### config.mk
export PLATFORM = asap7
export DESIGN_NAME = scanline_writer
export DESIGN_NICKNAME = d
export VERILOG_FILES = /design/src/rtl/gpu2d_video_pkg.sv /design/src/rtl/scanline_writer.sv
export SDC_FILE = /design/constraint.sdc
export NUM_CORES = 1
export LEC_CHECK = 0
export ABC_AREA = 1
export BUFFER_PORTS_ARGS = -buffer_cell BUFx2_ASAP7_75t_R
export CORE_MARGIN = 2
export CORE_UTILIZATION = 40
export CORNER = WC
export DETAILED_ROUTE_END_ITERATION = 6
export PLACE_DENSITY = 0.68
export SYNTH_ARGS = -nofsm -noshare
export SYNTH_HDL_FRONTEND = slang
export SYNTH_SLANG_ARGS = --single-unit
### constraint.sdc
# times in ps, capacitances in fF
create_clock -name clk -period 810 [get_ports clk]
set_input_delay 40.5 -clock clk [delete_from_list [all_inputs] [get_ports clk]]
set_output_delay 40.5 -clock clk [all_outputs]
set_load 1 [all_outputs]
### src/rtl/gpu2d_video_pkg.sv
// ---------------------------------------------------------------------------
// gpu2d_video_pkg : shared types and constants for the scanline VRAM path
// Revision: 1.0
// ---------------------------------------------------------------------------
`default_nettype none

package gpu2d_video_pkg;

  localparam int H_PIXELS_DEFAULT = 800;
  localparam int V_PIXELS_DEFAULT = 600;

  // Shared with the timing generator, which reads the same banks.
  localparam int VRAM_ADDR_W = 10;
  localparam int VRAM_DATA_W = 8;

  typedef enum logic [1:0] {
    ST_IDLE = 2'd0,
    ST_FILL = 2'd1,
    ST_DONE = 2'd2
  } fill_state_e;

endpackage

`default_nettype wire

### src/rtl/scanline_writer.sv
// ---------------------------------------------------------------------------
// scanline_writer : fills the off-screen VRAM bank with the next scanline
// Revision: 1.0
// ---------------------------------------------------------------------------
`default_nettype none

module scanline_writer
  import gpu2d_video_pkg::*;
#(
  parameter int H_PIXELS   = H_PIXELS_DEFAULT,
  parameter int V_PIXELS   = V_PIXELS_DEFAULT,
  parameter int LINE_WIDTH = $clog2(V_PIXELS)
) (
  input  logic                   clk,
  input  logic                   rst_n,
  input  logic                   frame_start,
  input  logic                   line_start,
  input  logic                   line_parity,
  input  logic [VRAM_DATA_W-1:0] pixel_data,
  input  logic                   pixel_valid,
  output logic                   pixel_ready,
  output logic [VRAM_ADDR_W-1:0] vram_even_addr,
  output logic [VRAM_DATA_W-1:0] vram_even_data,
  output logic                   vram_even_we,
  output logic [VRAM_ADDR_W-1:0] vram_odd_addr,
  output logic [VRAM_DATA_W-1:0] vram_odd_data,
  output logic                   vram_odd_we,
  output logic [LINE_WIDTH-1:0]  fill_line,
  output logic                   busy,
  output logic                   underrun
);

  localparam logic [VRAM_ADDR_W-1:0] X_LAST    = VRAM_ADDR_W'(H_PIXELS - 1);
  localparam logic [LINE_WIDTH-1:0]  LINE_LAST = LINE_WIDTH'(V_PIXELS - 1);

  fill_state_e              state_q, state_d;
  logic [VRAM_ADDR_W-1:0]   x_q, x_d;
  logic                     target_q, target_d;   // 0 = even bank
  logic [LINE_WIDTH-1:0]    fill_line_q, fill_line_d;
  logic                     underrun_q, underrun_d;
  logic                     even_we_q, even_we_d;
  logic [VRAM_ADDR_W-1:0]   even_addr_q, even_addr_d;
  logic [VRAM_DATA_W-1:0]   even_data_q, even_data_d;
  logic                     odd_we_q, odd_we_d;
  logic [VRAM_ADDR_W-1:0]   odd_addr_q, odd_addr_d;
  logic [VRAM_DATA_W-1:0]   odd_data_q, odd_data_d;
  logic                     accept;

  assign accept = pixel_valid && (state_q == ST_FILL);

  always_comb begin
    state_d     = state_q;
    x_d         = x_q;
    target_d    = target_q;
    fill_line_d = fill_line_q;
    underrun_d  = underrun_q;
    even_we_d   = 1'b0;
    even_addr_d = even_addr_q;
    even_data_d = even_data_q;
    odd_we_d    = 1'b0;
    odd_addr_d  = odd_addr_q;
    odd_data_d  = odd_data_q;

    // The write uses the pre-restart target and x, so a strobe in the same
    // cycle never redirects a pixel already accepted.
    if (accept) begin
      if (target_q) begin
        odd_we_d   = 1'b1;
        odd_addr_d = x_q;
        odd_data_d = pixel_data;
      end else begin
        even_we_d   = 1'b1;
        even_addr_d = x_q;
        even_data_d = pixel_data;
      end
      if (x_q == X_LAST) begin
        x_d     = '0;
        state_d = ST_DONE;
      end else begin
        x_d = x_q + VRAM_ADDR_W'(1);
      end
    end

    if (frame_start) begin
      state_d     = ST_FILL;
      target_d    = 1'b0;
      x_d         = '0;
      fill_line_d = '0;
      underrun_d  = 1'b0;
    end else if (line_start && (state_q != ST_IDLE)) begin
      if (state_q == ST_FILL) begin
        underrun_d = 1'b1;
      end
      x_d = '0;
      if (fill_line_q == LINE_LAST) begin
        state_d = ST_IDLE;
      end else begin
        state_d     = ST_FILL;
        target_d    = ~line_parity;
        fill_line_d = fill_line_q + LINE_WIDTH'(1);
      end
    end
  end

  always_ff @(posedge clk or negedge rst_n) begin
    if (!rst_n) begin
      state_q     <= ST_IDLE;
      x_q         <= '0;
      target_q    <= 1'b0;
      fill_line_q <= '0;
      underrun_q  <= 1'b0;
      even_we_q   <= 1'b0;
      even_addr_q <= '0;
      even_data_q <= '0;
      odd_we_q    <= 1'b0;
      odd_addr_q  <= '0;
      odd_data_q  <= '0;
    end else begin
      state_q     <= state_d;
      x_q         <= x_d;
      target_q    <= target_d;
      fill_line_q <= fill_line_d;
      underrun_q  <= underrun_d;
      even_we_q   <= even_we_d;
      even_addr_q <= even_addr_d;
      even_data_q <= even_data_d;
      odd_we_q    <= odd_we_d;
      odd_addr_q  <= odd_addr_d;
      odd_data_q  <= odd_data_d;
    end
  end

  assign pixel_ready    = (state_q == ST_FILL);
  assign busy           = (state_q == ST_FILL);
  assign fill_line      = fill_line_q;
  assign underrun       = underrun_q;
  assign vram_even_we   = even_we_q;
  assign vram_even_addr = even_addr_q;
  assign vram_even_data = even_data_q;
  assign vram_odd_we    = odd_we_q;
  assign vram_odd_addr  = odd_addr_q;
  assign vram_odd_data  = odd_data_q;

endmodule

`default_nettype wire

* After elaboration in Yosys (flattened, before gate mapping)
Cells that the tools add are included.
** Storage, ports and cells
- Register bits after elaboration :: 62
- Latch bits :: 0
- RAM bits :: 0
- Memory bits (read-only) :: 0
- Input bits :: 14
- Output and inout port bits :: 51
- Word-level logic and storage cells :: 53
- Memories kept :: 0
** Operators by class
- Add/subtract/negate cells :: 2
- Multipliers :: 0
- Divide/modulo/power cells :: 0
- Magnitude comparators :: 0
- Equality and inequality tests :: 4
- Shift operators :: 0
- Mux-type cells :: 22
- Bitwise gates (word level) :: 2
- Reductions and logical operators :: 12
** Operators by type and width (count)
- $mux 10 :: 7
- $add 10x1->10 const B :: 2
- $eq 10x10->1 const B :: 2
- $mux 1 :: 11
- $reduce_and 2->1 :: 5
- $mux 2 :: 4
- $reduce_bool 2->1 :: 3
- $reduce_bool 3->1 :: 2
- $eq 2x1->1 const B :: 1
- $logic_and 1x1->1 :: 2
- $ne 2x2->1 const B :: 1
- $not 1->1 :: 2

* Depth between registers and ports, before layout
Gate-level depths: netlist of run 1.
- Depth after elaboration :: 5
- Gate-level depth with buffers :: 8
- Depth with buffers taken out :: 8

* Worst setup path before layout of run 1
No wires, ideal clock.
- Path kind :: flip-flop to flip-flop
- Start :: register state_q[0]
- End :: register x_q[6]
- Setup time :: 36.6 ps
- Data arrival time :: 347.7 ps
- Data required time :: 773.4 ps
- Setup slack :: 425.7 ps
- Stages on the path, launching flop included :: 8
- Buffers on the path :: 0
- Clock period less this slack :: 384.3 ps
- Cells stage by stage :: DFFASRHQNx1 NAND2x1 AOI21x1 NAND2x2 NAND2x2 NOR2x2 AND2x4 NOR2x2
** On the way
- Word-level cells in the longest chain between the ends :: 4
- Elaborated cells between the ends (all ways) :: 7
- Classes of those cells :: 1 x eq/ne; 2 x mux; 4 x reduce/logical
** Ends and longest elaborated chain
- start: declaration :: RTL line scanline_writer.sv:36 : fill_state_e state_q, state_d;
- start signal: assignment :: RTL line scanline_writer.sv:119 : state_q <= state_d;
- $reduce_bool 2->1 :: RTL line scanline_writer.sv:90 : end else if (line_start && (state_q != ST_IDLE)) begin
- $logic_and 1x1->1 :: RTL line scanline_writer.sv:90
- $mux 10 :: RTL line scanline_writer.sv:90
- $mux 10 :: RTL line scanline_writer.sv:84 : if (frame_start) begin
- end signal: assignment :: RTL line scanline_writer.sv:108 : x_q <= '0;
- end signal: assignment :: RTL line scanline_writer.sv:120 : x_q <= x_d;
- end: declaration :: RTL line scanline_writer.sv:37 : logic [VRAM_ADDR_W-1:0] x_q, x_d;
Several ways; a longest one is shown, not always the timed one.
A chain may end at the register's enable or synchronous reset.

* Final worst setup path of run 1
- Start :: register fill_line_q[0], in the netlist fill_line[0]
- End :: register fill_line_q[6], in the netlist fill_line[6]
** On the way
- Word-level cells in the longest chain between the ends :: 4
- Elaborated cells between the ends (all ways) :: 7
- Classes of those cells :: 1 x add/sub; 2 x eq/ne; 3 x mux; 1 x reduce/logical
** Ends and longest elaborated chain
- start: declaration :: RTL line scanline_writer.sv:39 : logic [LINE_WIDTH-1:0] fill_line_q, fill_line_d;
- start signal: assignment :: RTL line scanline_writer.sv:122 : fill_line_q <= fill_line_d;
- $add 10x1->10 :: RTL line scanline_writer.sv:100 : fill_line_d = fill_line_q + LINE_WIDTH'(1);
- $mux 10 :: RTL line scanline_writer.sv:95 : if (fill_line_q == LINE_LAST) begin
- $mux 10 :: RTL line scanline_writer.sv:90
- $mux 10 :: RTL line scanline_writer.sv:84
Several ways; a longest one is shown, not always the timed one. The select of a mux whose other input is x is not followed.

==> metrics.txt, run 1 <==
logic gate share of total power=0.247; Worst Hold Class=primary input to flop; Worst-path clk slew=30 ps; Pint=106 uW; largest net degree at the start of global routing=37; Netlist Area Pre-Place=46.7 sq um; Clock Skew=5.32 ps; Min-Delay Startpoint=pixel_valid; top_reg_cell synth=DFFASRHQNx1; Routed M3 length=441 um; area delta synth->final=23.9%; Max Clock Freq=2.04 GHz; critical path capture point type=flop; critical path arrival=569 ps; cts bufs inserted=9; largest cells by area after synthesis=DFFASRHQNx1 (50%), NOR2x1 (11%), AO21x1 (7.1%); Initial Util=0.412; H-tree levels=3; cells after synthesis=330; status=complete, no violations; vias per inst=5.62; Synthesis Warnings=1; cell with the most instances after synthesis=DFFASRHQNx1; CP Data Required Time=889 ps; WL final=866 um; Slew headroom=0.263; fillcell total=617; Buffers on Ports=64; worst reg2reg startpoint=fill_line[0]; Die H=14.8 um; Post-CTS Resized=0; setup violators final=0; vias in the first global route=2837; die width=14.8 um; initial DRC count=88; Sw Pwr=50.7 uW; ANT cells=0; DP Cell Count=524; Setup TNS Final=0 ps; RSZ-0062 raised after global routing=no; Yosys reg bits=62; sw frac=0.323; hold_buf cts=11; M4 WL=66 um; Placeable Area=113 sq um; clock share of power=0.336; Static Leak=573 nW; CP Class=flop to flop; max cap viols=0; gr ovfl total=0; ANT nets after route=0; CTS Root Cell=BUFx4; post-detail-place hpwl=669 um; FP Rows=39; clock sink count=62; Pwr Density=2720 nW/um^2; top cell type's share of synthesized area=0.504; CP Launch Point=fill_line[0]; worst-path fanout max=13; WL M2=299 um; register area share after synthesis=0.504; CP Launch Type=flop; All-Layer GR Usage=0.0494; total power=157 uW; non-filler cells, final=550; drt wl/cell=1.57 um; cell taking the most area after synthesis=DFFASRHQNx1; ys async rst share=1.00; Hold Fails Final Rpt=0; sequential share of power=0.417; clk buf depth=2; final worst-path cycle share=0.605; Final nets=482; post-synth cell types=26; die area=219 sq um; CTS tree=done; Tightest Pin Transition=236 ps; # DRC=0; detailed-route via count=3090; Avg Inst Size Synth=0.141 sq um; post-route minimum period=490 ps; max-slew violation count=0; Setup Fix Bufs, Post-CTS=0; commonest cells in the netlist=DFFASRHQNx1 (62), NOR2x1 (58), INVx1 (57), AO21x1 (38), NAND2x1 (27); final RePlAce weighted congestion=0.547; clock latency at the later pin of the worst-skew pair=88 ps; maximum VDD drop=0.00191 V; first-pass GRT wire length=1.38 mm; Top Ports=65; 1st-pass router iterations=4; layout cell share with drive strength beyond 1=0.263
state kept, by name (all words and copies together) (netlist names):
register / count
state_q: 2
target_q: 1
vram_even_we: 1
underrun: 1
vram_odd_addr: 10
vram_odd_data: 8
fill_line: 10
vram_even_data: 8
vram_even_addr: 10
vram_odd_we: 1
x_q: 10
stage by stage:
stage / area, sq um / hold slack, ps / worst slack [ps] / util
after floorplan: 49.3 / 12.3 / 426 / -
after global placement: 55.3 / 63.5 / 336 / 0.488
after detailed placement: 55.3 / 64.2 / 327 / 0.488
after CTS: 57.8 / 2.97 / 324 / 0.511
after global routing: 57.8 / 0.190 / 297 / 0.511
final: 57.8 / 4.93 / 320 / 0.511
power by group through the flow:
stage          clock (mW)  combinational, mW  sequential (mW)
3_5_place_dp            0             0.0387           0.0668
2_1_floorplan           0             0.0262           0.0661
6_report           0.0529             0.0388           0.0655
4_1_cts            0.0539             0.0395           0.0655
3_3_place_gp            0             0.0384           0.0667
5_1_grt            0.0564             0.0416           0.0660
kinds of logic (layout without fill, tap and decap cells):
group                     Yosys count  after routing  synth area share
DFF                                62             62             0.504
AOI/OAI and AO/OA                  73             73             0.158
buffers and inverters              78            159            0.0909
and+or+nand+nor                   115            115             0.243
xor gates and xnor gates            1              1           0.00344
other                               1             62          0.000938
per-layer routing:
metal  GRT usage  share of wire
M3         0.103           0.51
M6             0              0
M5        0.0224          0.067
M7             0              0
M4        0.0163          0.076
M2        0.0991           0.35
final timing paths:
check	to	slack, ps	cells past startpoint
max in group asynchronous	fill_line[6]	710	3
worst max register to register	fill_line[6]	320	7
min in group asynchronous	vram_even_data[4]	26	3
worst min-delay path	x_q[3]	5	4
worst min register to register	target_q	93	1
worst max-delay path	fill_line[6]	320	7
final cells by class:
class / count / area, sq um / share of cell area
clock buffer: 13 / 1.57 / 0.0272
sequential: 62 / 23.5 / 0.407
tie: 62 / 2.71 / 0.0469
inverter: 66 / 3.02 / 0.0522
clock inverter: 2 / 0.160 / 0.00277
multi-input combinational: 189 / 18.9 / 0.326
tap: 78 / 2.27 / 0.0393
timing repair buffer: 78 / 5.70 / 0.0986
critical path, cell delays in order (launching register included):
cell         delay, ps
DFFASRHQNx1        119
NOR2x2              47
NAND2x1             36
NOR2x1              26
AOI21x1             86
INVx2               98
NAND2x1             43
OAI21x1             22
placed cells by master, fill, tap and decap left out, types with 3 or more instances in the layout:
master	synthesis	final
OA21x2	6	6
BUFx2	6	78
NAND2x2	3	3
NAND3x1	6	6
AND2x2	4	4
INVx2	9	9
DFFASRHQNx1	62	62
OAI21x1	20	20
NOR2x2	4	4
AND3x1	5	5
BUFx4	0	9
AOI21x1	8	8
TIEHIx1	1	62
AO21x1	38	38
NAND2x1	27	27
NOR2x1	58	58
INVx1	57	57
(Power assumes the default switching activity.)
==> run 2: changes to the inputs <==
==> constraint.sdc (replaced) <==
# times in ps, capacitances in fF
create_clock -name clk -period 463 [get_ports clk]
set_input_delay 23.15 -clock clk [delete_from_list [all_inputs] [get_ports clk]]
set_output_delay 23.15 -clock clk [all_outputs]
set_load 1 [all_outputs]
==> run 2 against run 1 <==
Net effect: sequential power is 74% higher; clock power rose by 74%; sequential share of layout area down 1.0 points; cell area rose by 2.6%; hold slack about the same; final cell count grew 3.5%; routed wire length rose by 2.4%; combinational power is 81% higher; die area did not move; power rose by 76%; register-to-register slack lost 260 ps.
==> metrics.txt, run 2 (synthesized netlist as in run 1, its figures left out) <==
status=complete, no violations; clock latency at the later pin of the worst-skew pair=90 ps; Worst-path clk slew=32 ps; largest net degree at the start of global routing=48; die area=219 sq um; final hold slack=4.95 ps; most frequent cells in the layout=BUFx2 (92), DFFASRHQNx1 (62), TIEHIx1 (62), NOR2x1 (58), INVx1 (57); post-detail-place hpwl=653 um; DP Cell Count=527; Placeable Area=113 sq um; Tightest Pin Transition=169 ps; Clock Skew=5.20 ps; critical path arrival=466 ps; Cells on Worst Hold Path=3; # DRC=0; layout cell share with drive strength beyond 1=0.291; FP Rows=39; Setup TNS Final=0 ps; ANT nets after route=0; fin util=0.524; ANT cells=0; vias per inst=5.51; WL M2=322 um; clock sink count=62; M4 WL=52 um; final worst-path cycle share=0.866; drt wl/cell=1.56 um; biggest cell delay along the critical path=115 ps; register area=23.5 sq um; maximum VDD drop=0.00350 V; r2r worst-path depth=7; max-slew violation count=0; gr ovfl total=0; Initial Util=0.412; first-pass GRT wire length=1.41 mm; CP Data Required Time=529 ps; Top Ports=65; CP Class=flop to flop; crit path max-delay cell type=DFFASRHQNx1; RSZ-0062 raised after global routing=no; Setup Fix Bufs, Post-CTS=0; Worst Hold Class=primary input to flop; post-route minimum period=401 ps; area delta synth->final=27.1%; Slew headroom=0.472; Static Leak=597 nW; Pwr Density=4660 nW/um^2; detailed-route via count=3133; commonest non-fill, non-tap cell in the layout=BUFx2; cts bufs inserted=9; final RePlAce weighted congestion=0.548; Worst R2R Setup Slack=62 ps; Hold Fails Final Rpt=0; H-tree levels=3; Max Clock Freq=2.49 GHz; max cap viols=0; All-Layer GR Usage=0.0509; fillcell total=587; CTS tree=done; worst-path fanout max=7; vias in the first global route=2976; Routed M3 length=450 um; Die H=14.8 um; CTS Root Cell=BUFx4; area of the multi-input gates=18.9 sq um; critical path capture point type=flop; non-filler cells, final=569; hold_buf cts=26; 1st-pass router iterations=3; WL final=887 um; die width=14.8 um; Buffers on Ports=64; CP Launch Type=flop; Final nets=500; CP cell instances=NAND2x1 > AOI21x1 > NAND2x2 > NAND2x2 > NOR2x2 > AND2x4 > NOR2x2; clk buf depth=2; initial DRC count=117; setup violators final=0
==> run 2: changes by cell type in the layout (fill, tap and decap cells not counted), sizes merged <==
cell,change
INV,+2
BUF,+17
==> run 2: where the power goes <==
group          total (mW)  internal, mW  switching (mW)
sequential          0.114         0.103          0.0109
combinational      0.0703        0.0336          0.0362
clock              0.0918        0.0451          0.0466
==> run 2: stage by stage <==
| stage | power, mW | area [sq um] | setup slack, ps |
|---|---|---|---|
| floorplan | 0.161 | 49.3 | 78.7 |
| global placement | 0.184 | 55.6 | 66.1 |
| detailed placement | 0.185 | 55.6 | 59.5 |
| CTS | 0.280 | 59.3 | 60.7 |
| global route | 0.289 | 59.3 | 47.8 |
| finish | 0.277 | 59.3 | 62.2 |
==> run 2: area by class of cell <==
cell class                 instances  share of cell area
tie                               62              0.0457
tap                               78              0.0383
clock buffer                      12              0.0231
inverter                          66              0.0509
clock inverter                     4             0.00590
timing repair buffer              96               0.122
multi-input combinational        189               0.318
sequential                        62               0.396
==> run 2: worst paths after layout <==
check	from	to
min in group asynchronous	rst_n	vram_odd_data[6]
worst min-delay path	frame_start	state_q[1]
worst max register to register	state_q[0]	x_q[6]
max in group asynchronous	rst_n	fill_line[0]
worst max-delay path	state_q[0]	x_q[6]
worst min register to register	target_q	target_q
==> run 2: layer usage <==
| metal | vias up | track usage | part of all wire |
|---|---|---|---|
| M6 | 0 | 0 | 0 |
| M2 | 1686 | 0.102 | 0.36 |
| M1 | 1257 | - | - |
| M7 | - | 0 | 0 |
| M5 | 0 | 0.0256 | 0.070 |
| M4 | 61 | 0.0164 | 0.059 |
| M3 | 129 | 0.105 | 0.51 |
==> run 2: critical path, delay by kind of cell (launching register included) <==
family,cells,cell delay (ps)
flip-flops,1,115
AND/OR/NAND/NOR,6,198
AO/OA/AOI/OAI,1,61
==> run 3: changes to the inputs <==
--- a/config.mk
+++ b/config.mk
@@ -12,6 +12,8 @@
 export CORNER = WC
 export DETAILED_ROUTE_END_ITERATION = 6
 export PLACE_DENSITY = 0.68
+export REMOVE_ABC_BUFFERS = 1
 export SYNTH_ARGS = -nofsm -noshare
 export SYNTH_HDL_FRONTEND = slang
 export SYNTH_SLANG_ARGS = --single-unit
+export TNS_END_PERCENT = 20
==> run 3 against run 2 <==
Net effect: the flow now finishes with violations (negative hold slack); cell area about the same; register-to-register slack worse by 13 ps; die area unchanged; critical path depth unchanged; sequential share of layout area about the same; clock power up 14%; non-clock buffer count down 2; combinational power about the same; final cell count down 0.35%; sequential power about the same; flip-flop and latch count unchanged; core utilization about the same; critical endpoint is now x_q[5].
==> metrics.txt, run 3 (synthesized netlist as in run 1, its figures left out) <==
# DRC=0; ANT nets after route=0; Slew headroom=0.146; commonest non-fill, non-tap cell in the layout=BUFx2; Max Clock Freq=2.42 GHz; WL M2=329 um; CP Launch Type=flop; layout cell share with drive strength beyond 1=0.288; Static Leak=599 nW; post-detail-place hpwl=671 um; CP Class=flop to flop; clk buf depth=2; Final nets=498; most frequent CP cell=NAND2x2; first-pass GRT wire length=1.44 mm; Tightest Pin Transition=273 ps; initial DRC count=104; CTS Root Cell=BUFx4; max cap viols=0; CP Data Required Time=524 ps; clock latency at the later pin of the worst-skew pair=89 ps; maximum VDD drop=0.00293 V; critical path capture point type=flop; gr ovfl total=0; crit path buf inv count=1; Worst R2R Setup Slack=50 ps; H-tree levels=3; WL final=891 um; Initial Util=0.412; max-slew violation count=0; drt wl/cell=1.57 um; vias in the first global route=3057; post-route minimum period=413 ps; M4 WL=60 um; setup violators final=0; failing checks=negative hold slack; Pwr Density=4880 nW/um^2; cts bufs inserted=9; Top Metal Used=M5; Routed M3 length=447 um; final hold slack=-4.64 ps; Clock Skew=5.74 ps; CTS tree=done; die width=14.8 um; most frequent cells in the layout=BUFx2 (92), DFFASRHQNx1 (62), TIEHIx1 (62), NOR2x1 (58), INVx1 (57); final RePlAce weighted congestion=0.547; ANT cells=0; FP Rows=39; critical path arrival=475 ps; non-filler cells, final=567; Hold Fails Final Rpt=4; detailed-route via count=3184; RSZ-0062 raised after global routing=no; CP cell instances=NAND2x1 > AOI21x1 > NAND2x2 > NAND2x2 > NOR2x2 > INVx2 > AND3x4; vias per inst=5.62; Worst Hold Class=primary input to async pin; crit path max-delay cell type=DFFASRHQNx1; critical path's top delay family=simple AND/OR/NAND/NOR gates; fillcell total=613; Worst-path clk slew=30 ps; total power=290 uW; area delta synth->final=27.2%; worst-path fanout max=7; biggest cell delay along the critical path=114 ps; status=finished, violations left; final worst-path cycle share=0.893; largest net degree at the start of global routing=56; Top Ports=65; Placeable Area=113 sq um; All-Layer GR Usage=0.0516; Buffers on Ports=64; Die H=14.8 um; clock sink count=62; die area=219 sq um; DP Cell Count=528; Setup Fix Bufs, Post-CTS=0; 1st-pass router iterations=4
run 3: worst reg2reg max path: cells and delay by family, from the launching register on:
family	cells	stage delay [ps]
simple gates	5	192
flops	1	114
compound gates	1	63
buf+inv	1	18
run 3: path summary, 6_finish.rpt:
check | startpoint | to | cells after the start
max | state_q[0] | x_q[5] | 7
min | rst_n | vram_even_addr[6] | 2
max reg2reg | state_q[0] | x_q[5] | 7
min reg2reg | target_q | target_q | 1
max in group asynchronous | rst_n | fill_line[7] | 3
min in group clk | frame_start | state_q[1] | 3
run 3: routing by layer:
| metal | vias to the layer above | GRT usage |
|---|---|---|
| M7 | - | 0 |
| M6 | 0 | 0 |
| M5 | 0 | 0.0238 |
| M4 | 60 | 0.0155 |
| M3 | 150 | 0.107 |
| M2 | 1721 | 0.105 |
| M1 | 1253 | - |
run 3: what timing repair did:
item	CTS	global route
resized for setup	0	0
hold endpoints to repair	75	0
hold buffers	23	0
run 3: area by class of cell:
cell class | instances | area [sq um] | share of cell area
Clock inverter | 1 | 0.0729 | 0.00123
Multi-Input combinational cell | 189 | 18.9 | 0.318
Clock buffer | 15 | 1.95 | 0.0329
Tap cell | 78 | 2.27 | 0.0383
Inverter | 66 | 3.02 | 0.0509
Tie cell | 62 | 2.71 | 0.0457
Sequential cell | 62 | 23.5 | 0.396
Timing Repair Buffer | 94 | 6.93 | 0.117
run 3: through the flow:
step / area (sq um) / setup slack (ps) / hold slack [ps] / TNS (ps) / utilization
after floorplan: 48.1 / -43.5 / -5.10 / -348 / -
after global placement: 55.6 / 61.2 / 61.1 / 0 / 0.492
after detailed placement: 55.6 / 48.9 / 61.7 / 0 / 0.492
after CTS: 59.3 / 48.8 / 2.66 / 0 / 0.524
after global routing: 59.3 / 35.6 / 3.02 / 0 / 0.524
final: 59.3 / 49.6 / -4.64 / 0 / 0.524
run 3: report_power, final:
part           leakage [nW]  internal (mW)  switching [mW]
registers               125          0.103          0.0107
clock network          36.2         0.0620          0.0433
logic                   438         0.0331          0.0364
